===== src/rtl/simd_upstream_packetizer.sv =====
// simd_upstream_packetizer: snapshots the SIMD lane-result registers once every
// lane is valid and streams them upstream as a header beat plus data beats,
// then pulses regs_complete so the wrapper can clear its lane valids.
// Optional feature macro: SIMD_UPSTREAM_PACKETIZER_TIMEOUT_EN (partial flush of
// a packet after TIMEOUT_CYCLES of some-but-not-all lanes valid).

// Per-lane snapshot register; lanes not flagged valid are captured as zero.
module simd_upstream_packetizer_lane #(
    parameter int LANE_WIDTH = 32
) (
    input  logic                  clk,
    input  logic                  rst_n,
    input  logic                  load,
    input  logic                  lane_vld,
    input  logic [LANE_WIDTH-1:0] lane_in,
    output logic [LANE_WIDTH-1:0] lane_out
);
    logic [LANE_WIDTH-1:0] snap_q, snap_d;

    // Next snapshot value: capture on load, otherwise hold.
    always_comb begin
        snap_d = snap_q;
        if (load) snap_d = lane_vld ? lane_in : '0;
    end

    // Snapshot register.
    always_ff @(posedge clk or negedge rst_n) begin
        if (!rst_n) snap_q <= '0;
        else        snap_q <= snap_d;
    end

    assign lane_out = snap_q;
endmodule

module simd_upstream_packetizer #(
    parameter int NUM_LANES      = 32,
    parameter int LANE_WIDTH     = 32,
    parameter int LANES_PER_BEAT = 2,
    parameter int PE_ID_WIDTH    = 8,
    parameter int TIMEOUT_CYCLES = 256
) (
    input  logic                                 clk,
    input  logic                                 reset_poweron,
    input  logic [PE_ID_WIDTH-1:0]               peId,
    input  logic [NUM_LANES*LANE_WIDTH-1:0]      simd__sui__regs,
    input  logic [NUM_LANES-1:0]                 simd__sui__regs_valid,
    output logic                                 sui__simd__regs_complete,
    output logic                                 sui__stu__valid,
    output logic [LANE_WIDTH*LANES_PER_BEAT-1:0] sui__stu__data,
    output logic                                 sui__stu__sop,
    output logic                                 sui__stu__eop,
    input  logic                                 stu__sui__ready
);
    localparam int BEAT_W    = LANE_WIDTH * LANES_PER_BEAT;
    localparam int NUM_BEATS = NUM_LANES / LANES_PER_BEAT;
    localparam int CNT_W     = (NUM_BEATS > 1) ? $clog2(NUM_BEATS) : 1;
    localparam logic [CNT_W-1:0] LAST_BEAT = CNT_W'(NUM_BEATS - 1);

    typedef enum logic [2:0] {IDLE, HDR, DATA, DONE, DRAIN} state_t;

    state_t                 state_q, state_d;
    logic [CNT_W-1:0]       beat_q, beat_d;
    logic [1:0]             drain_q, drain_d;
    logic [NUM_LANES-1:0]   mask_q, mask_d;
    logic [PE_ID_WIDTH-1:0] pe_q, pe_d;
    logic                   load;
    logic                   all_vld;
    logic                   tmo_hit;
    logic [BEAT_W-1:0]      hdr;

    logic [NUM_LANES-1:0][LANE_WIDTH-1:0] snap_lanes;
    logic [NUM_BEATS-1:0][BEAT_W-1:0]     snap_beats;

    assign all_vld    = &simd__sui__regs_valid;
    assign snap_beats = snap_lanes;

    // Snapshot buffer: one register per lane, all loaded on the same edge.
    for (genvar i = 0; i < NUM_LANES; i++) begin : g_lane
        simd_upstream_packetizer_lane #(.LANE_WIDTH(LANE_WIDTH)) u_lane (
            .clk      (clk),
            .rst_n    (reset_poweron),
            .load     (load),
            .lane_vld (simd__sui__regs_valid[i]),
            .lane_in  (simd__sui__regs[i*LANE_WIDTH +: LANE_WIDTH]),
            .lane_out (snap_lanes[i])
        );
    end

`ifdef SIMD_UPSTREAM_PACKETIZER_TIMEOUT_EN
    localparam int TMO_W = $clog2(TIMEOUT_CYCLES + 1);
    localparam logic [TMO_W-1:0] TMO_MAX = TMO_W'(TIMEOUT_CYCLES);

    logic [TMO_W-1:0] tmo_q, tmo_d;

    // Saturating partial-fill timer; only counts in IDLE with some lanes valid.
    always_comb begin
        tmo_d = tmo_q;
        if (state_q != IDLE || load || simd__sui__regs_valid == '0) tmo_d = '0;
        else if (!all_vld && tmo_q != TMO_MAX)                        tmo_d = tmo_q + 1'b1;
    end

    // Timer register.
    always_ff @(posedge clk or negedge reset_poweron) begin
        if (!reset_poweron) tmo_q <= '0;
        else                tmo_q <= tmo_d;
    end

    assign tmo_hit = (tmo_q == TMO_MAX) && (|simd__sui__regs_valid);
`else
    localparam int unused_timeout = TIMEOUT_CYCLES;
    assign tmo_hit = 1'b0;
`endif

    // Header beat: peId in the LSBs, lane mask above it, zero elsewhere.
    always_comb begin
        hdr                             = '0;
        hdr[PE_ID_WIDTH-1:0]            = pe_q;
        hdr[PE_ID_WIDTH +: NUM_LANES]   = mask_q;
    end

    // Next-state and beat outputs; outputs depend on state only, never on ready.
    always_comb begin
        state_d                  = state_q;
        beat_d                   = beat_q;
        drain_d                  = drain_q;
        load                     = 1'b0;
        sui__stu__valid          = 1'b0;
        sui__stu__sop            = 1'b0;
        sui__stu__eop            = 1'b0;
        sui__stu__data           = '0;
        sui__simd__regs_complete = 1'b0;
        case (state_q)
            IDLE: begin
                if (all_vld || tmo_hit) begin
                    load    = 1'b1;
                    state_d = HDR;
                end
            end
            HDR: begin
                sui__stu__valid = 1'b1;
                sui__stu__sop   = 1'b1;
                sui__stu__data  = hdr;
                if (stu__sui__ready) begin
                    state_d = DATA;
                    beat_d  = '0;
                end
            end
            DATA: begin
                sui__stu__valid = 1'b1;
                sui__stu__data  = snap_beats[beat_q];
                sui__stu__eop   = (beat_q == LAST_BEAT);
                if (stu__sui__ready) begin
                    if (beat_q == LAST_BEAT) begin
                        state_d = DONE;
                        beat_d  = '0;
                    end else begin
                        beat_d  = beat_q + 1'b1;
                    end
                end
            end
            DONE: begin
                sui__simd__regs_complete = 1'b1;
                state_d                  = DRAIN;
                drain_d                  = '0;
            end
            DRAIN: begin
                // Three dead cycles let the wrapper's registered clear land.
                if (drain_q == 2'd2) begin
                    state_d = IDLE;
                    drain_d = '0;
                end else begin
                    drain_d = drain_q + 1'b1;
                end
            end
            default: state_d = IDLE;
        endcase
    end

    // Header fields are captured together with the lane snapshot.
    always_comb begin
        mask_d = mask_q;
        pe_d   = pe_q;
        if (load) begin
            mask_d = simd__sui__regs_valid;
            pe_d   = peId;
        end
    end

    // State, counters and header registers.
    always_ff @(posedge clk or negedge reset_poweron) begin
        if (!reset_poweron) begin
            state_q <= IDLE;
            beat_q  <= '0;
            drain_q <= '0;
            mask_q  <= '0;
            pe_q    <= '0;
        end else begin
            state_q <= state_d;
            beat_q  <= beat_d;
            drain_q <= drain_d;
            mask_q  <= mask_d;
            pe_q    <= pe_d;
        end
    end
endmodule

===== config.mk =====
export PLATFORM = asap7
export DESIGN_NAME = simd_upstream_packetizer
export DESIGN_NICKNAME = d
export VERILOG_FILES = /design/src/rtl/simd_upstream_packetizer.sv
export SDC_FILE = /design/constraint.sdc
export NUM_CORES = 2
export LEC_CHECK = 0
export BUFFER_PORTS_ARGS = -buffer_cell BUFx2_ASAP7_75t_R
export CORE_AREA = 2.5 2.5 39 57.4
export CORNER = TC
export DETAILED_ROUTE_END_ITERATION = 7
export DIE_AREA = 0 0 41.5 59.9
export MAX_ROUTING_LAYER = M5
export PLACE_DENSITY = 0.78
export SLEW_MARGIN = 20
export SYNTH_ARGS = -nofsm -noshare
export SYNTH_HDL_FRONTEND = slang
export SYNTH_HIERARCHICAL = 1
export SYNTH_MINIMUM_KEEP_SIZE = 0
export SYNTH_SLANG_ARGS = --single-unit

===== constraint.sdc =====
# times in ps, capacitances in fF
create_clock -name clk -period 2320 [get_ports clk]
set_input_delay 348 -clock clk [delete_from_list [all_inputs] [get_ports clk]]
set_output_delay 348 -clock clk [all_outputs]
set_load 1 [all_outputs]

==> impl_metrics.ini <==
[sta]
fin_skew_ps = 10.5
drv_slew = 0
rsz0062_at_grt = false
period_minus_slack_ps = 1062
worst_pin_slew_ps = 287
setup_tns_ps = 0
report.final.hold_viol_count = 0
clock.fmax_ghz = 0.942
slew_headroom_pct = 10.3
finalSetupViolCount = 0
fin_crit_sh_pct = 45.8

[layout]
antenna_cells = 0
layout.nets = 9330
final_layout_size_suffix_gt1_share_pct = 34.8
stdcell_count = 8814
syn_to_final_growth_pct = 15.2

[setup_path]
cp_data_required_time_ps = 1972
critPathArrivalTime_ps = 714
rr_worst_depth = 7
r2r-start = state_q[2]$_DFFE_PN0P_
crit_path_end_kind = output pin
path_class = reg2out
r2r_slack_ps = 1674
worstPathMaxFanout = 62
crit_path_start_kind = flop
reg2reg_to = g_lane[9].u_lane/lane_out[16]$_DFFE_PN0P_

[min_path]
min_from = mask_q[23]$_DFFE_PN0P_
holdPathEnd = mask_q[23]$_DFFE_PN0P_
hold_depth = 1
hold_path_class = reg2reg

[clock_tree]
clock_latency_ps = 98
cts_max_path_buffers = 3
cts_resized = 0
cts-root-buf = BUFx16f
cts_buffers = 56
clock-sinks = 1073
hold_buffers = 0
ctsHtreeMaxLevel = 2
cts_tree = built
path_clk_slew_ps = 17
postCtsSetupRepairBufs = 0

[grt]
use_m2_pct = 28.8
grt_usage_pct = 18.8
grt_max_degree = 197
use_m3_pct = 28.0
busiest_layer = M2
overflow = 0
first_global_vias = 60043
grtUsagem4_pct = 7.37
grt_pass1_wl_mm = 42.7

[floorplan]
die_h_um = 59.9
die-area_um2 = 2490
rows = 202
initial_core_util_pct = 44.0
core_area_um2 = 1990
ios = 1135
dieWidth_um = 41.5

[yosys]
yosys_warnings = 64
yosysSeqAreaShare_pct = 46.5
netlist_area_um2 = 874
syn_inst = 6437
synth-seq-cells = 1073
avgSynthCellArea_um2 = 0.136
synth_cell_types = 39

[run]
maxCapViolations = 0

[drt]
ant_nets = 0
via_count = 69022
vias_per_cell = 7.83
wl_per_cell_um = 3.56
drtIter0Drc = 2118
first_pass_iters = 5
drcViolationCount = 0
wl_mm = 31.4

[place]
io_buffer_count = 1134
placed_cells = 8689
hpwl_mm = 23.7
gp_congestion = 0.709

[power_and_ir_drop]
power.leakage_uw = 0.876
power.density_nw_per_um2 = 945
peakVddDrop_mv = 0.894

[run_status]
status = completed
[sequential cells by signal (all words and copies together), names as in the netlist]
| register | flops |
|---|---|
| drain_q | 2 |
| beat_q | 4 |
| pe_q | 8 |
| state_q | 3 |
| mask_q | 32 |
| g_lane.u_lane/lane_out | 1024 |
[synthesized netlist by cell type, drive strengths merged]
library cell	count	area [µm²]
NAND3	38	6.09
OAI21	14	1.63
OA22	7	1.02
AND2	278	24.3
AOI21	96	11.2
AO221	39	5.69
OA21	9	0.919
AO21	1306	128
AND3	1038	90.8
TIEHI	33	1.44
OR4	32	3.27
OR3	48	4.20
BUF	489	58.9
AOI221	2	0.408
NAND2	346	30.3
DFFASRHQN	1073	407
AND4	6	0.612
INV	1222	54.5
AO22	3	0.394
OA211	176	20.5
AND5	5	0.583
NOR2	5	0.496
OAI22	11	1.60
AO32	24	2.80
AO33	39	5.69
XOR2	1	0.160
AOI211	36	6.30
OR2	61	5.34
[worst max path at each step]
| stage | startpoint | end | cells after the start | slack, ps |
|---|---|---|---|---|
| floorplan | simd__sui__regs_valid[13] | g_lane[0].u_lane/lane_out[29]$_DFFE_PN0P_ | 10 | 743 |
| global placement | simd__sui__regs_valid[2] | g_lane[19].u_lane/lane_out[29]$_DFFE_PN0P_ | 10 | 1256 |
| detailed placement | simd__sui__regs_valid[2] | g_lane[17].u_lane/lane_out[13]$_DFFE_PN0P_ | 10 | 1249 |
| CTS | beat_q[0]$_DFFE_PN0P_ | sui__stu__data[38] | 9 | 1262 |
| global route | beat_q[1]$_DFFE_PN0P_ | sui__stu__data[25] | 7 | 1242 |
| finish | beat_q[0]$_DFFE_PN0P_ | sui__stu__data[38] | 12 | 1258 |
[logic make-up (layout without fill, tap and decap cells)]
| kind of cell | Yosys count | in the layout | synth area share, % |
|---|---|---|---|
| and+or+nand+nor | 1857 | 1857 | 19.0 |
| other | 33 | 1073 | 0.165 |
| AOI/OAI and AO/OA | 1762 | 1762 | 21.3 |
| buffers and inverters | 1711 | 2542 | 13.0 |
| xor gates and xnor gates | 1 | 1 | 0.0183 |
| DFF | 1073 | 1073 | 46.5 |
[placed cells by master (no fill, tap or decap), types with 9 or more instances in the layout]
master	Yosys	layout
INVx3	32	34
OA211x2	176	176
OR3x1	48	48
OA21x2	9	9
AO21x2	960	960
BUFx16f	0	12
OAI21x1	14	14
AO33x2	39	39
OR2x2	61	61
AND2x2	278	278
AOI211x1	36	36
TIEHIx1	33	1073
OAI22x1	11	11
DFFASRHQNx1	1073	1073
BUFx3	40	44
AO221x1	39	39
AO32x1	24	24
BUFx2	130	1139
BUFx8	64	10
BUFx6f	140	13
AND3x1	1038	1038
NAND2x1	345	345
OR4x1	32	32
NAND3x1	38	38
AOI21x1	96	96
AO21x1	346	346
INVx1	1187	1185
BUFx24	0	70
[final cells by class]
class	instances	area, µm²
fill	9827	981
multi-input combinational	3620	353
timing repair buffer	1217	98.8
tie	1073	46.9
clock inverter	27	5.19
sequential	1073	407
tap	506	14.8
clock buffer	76	27.2
inverter	1222	54.7
[where the power goes]
part	leakage (µW)	switching (µW)	internal, µW
sequential	0.152	0.731	299
clock	0.0481	211	270
combinational	0.676	113	56.6
[critical path: stages (launching register included)]
cell	delay [ps]
DFFASRHQNx1	56
BUFx3	48
INVx13	31
BUFx24	39
BUFx24	25
BUFx3	60
BUFx16f	31
BUFx16f	29
AO21x1	29
OAI22x1	20
OR4x1	55
NAND3x1	36
BUFx2	29
[metal layers]
metal / share of wire (%) / routed length (µm) / up-vias
M7: 0 / 0 / -
M6: 0 / 0 / 0
M5: 8.4 / 2650 / 0
M4: 18 / 5730 / 934
M3: 46 / 14400 / 7330
M2: 27 / 8590 / 37112
M1: - / - / 23646
[metrics by stage]
step | area [µm²] | hold slack [ps] | total power, µW | setup slack, ps | util, %
4_1_cts | 998 | 54.9 | 942 | 1262 | 50.2
3_5_place_dp | 966 | 55.1 | 469 | 1249 | 48.6
2_1_floorplan | 920 | 53.1 | 412 | 743 | -
3_3_place_gp | 964 | 54.8 | 466 | 1256 | 48.5
6_report | 1010 | 54.8 | 951 | 1258 | 50.7
5_1_grt | 1010 | 56.4 | 972 | 1242 | 50.7
Note: power is estimated with default switching activity, not from simulation.
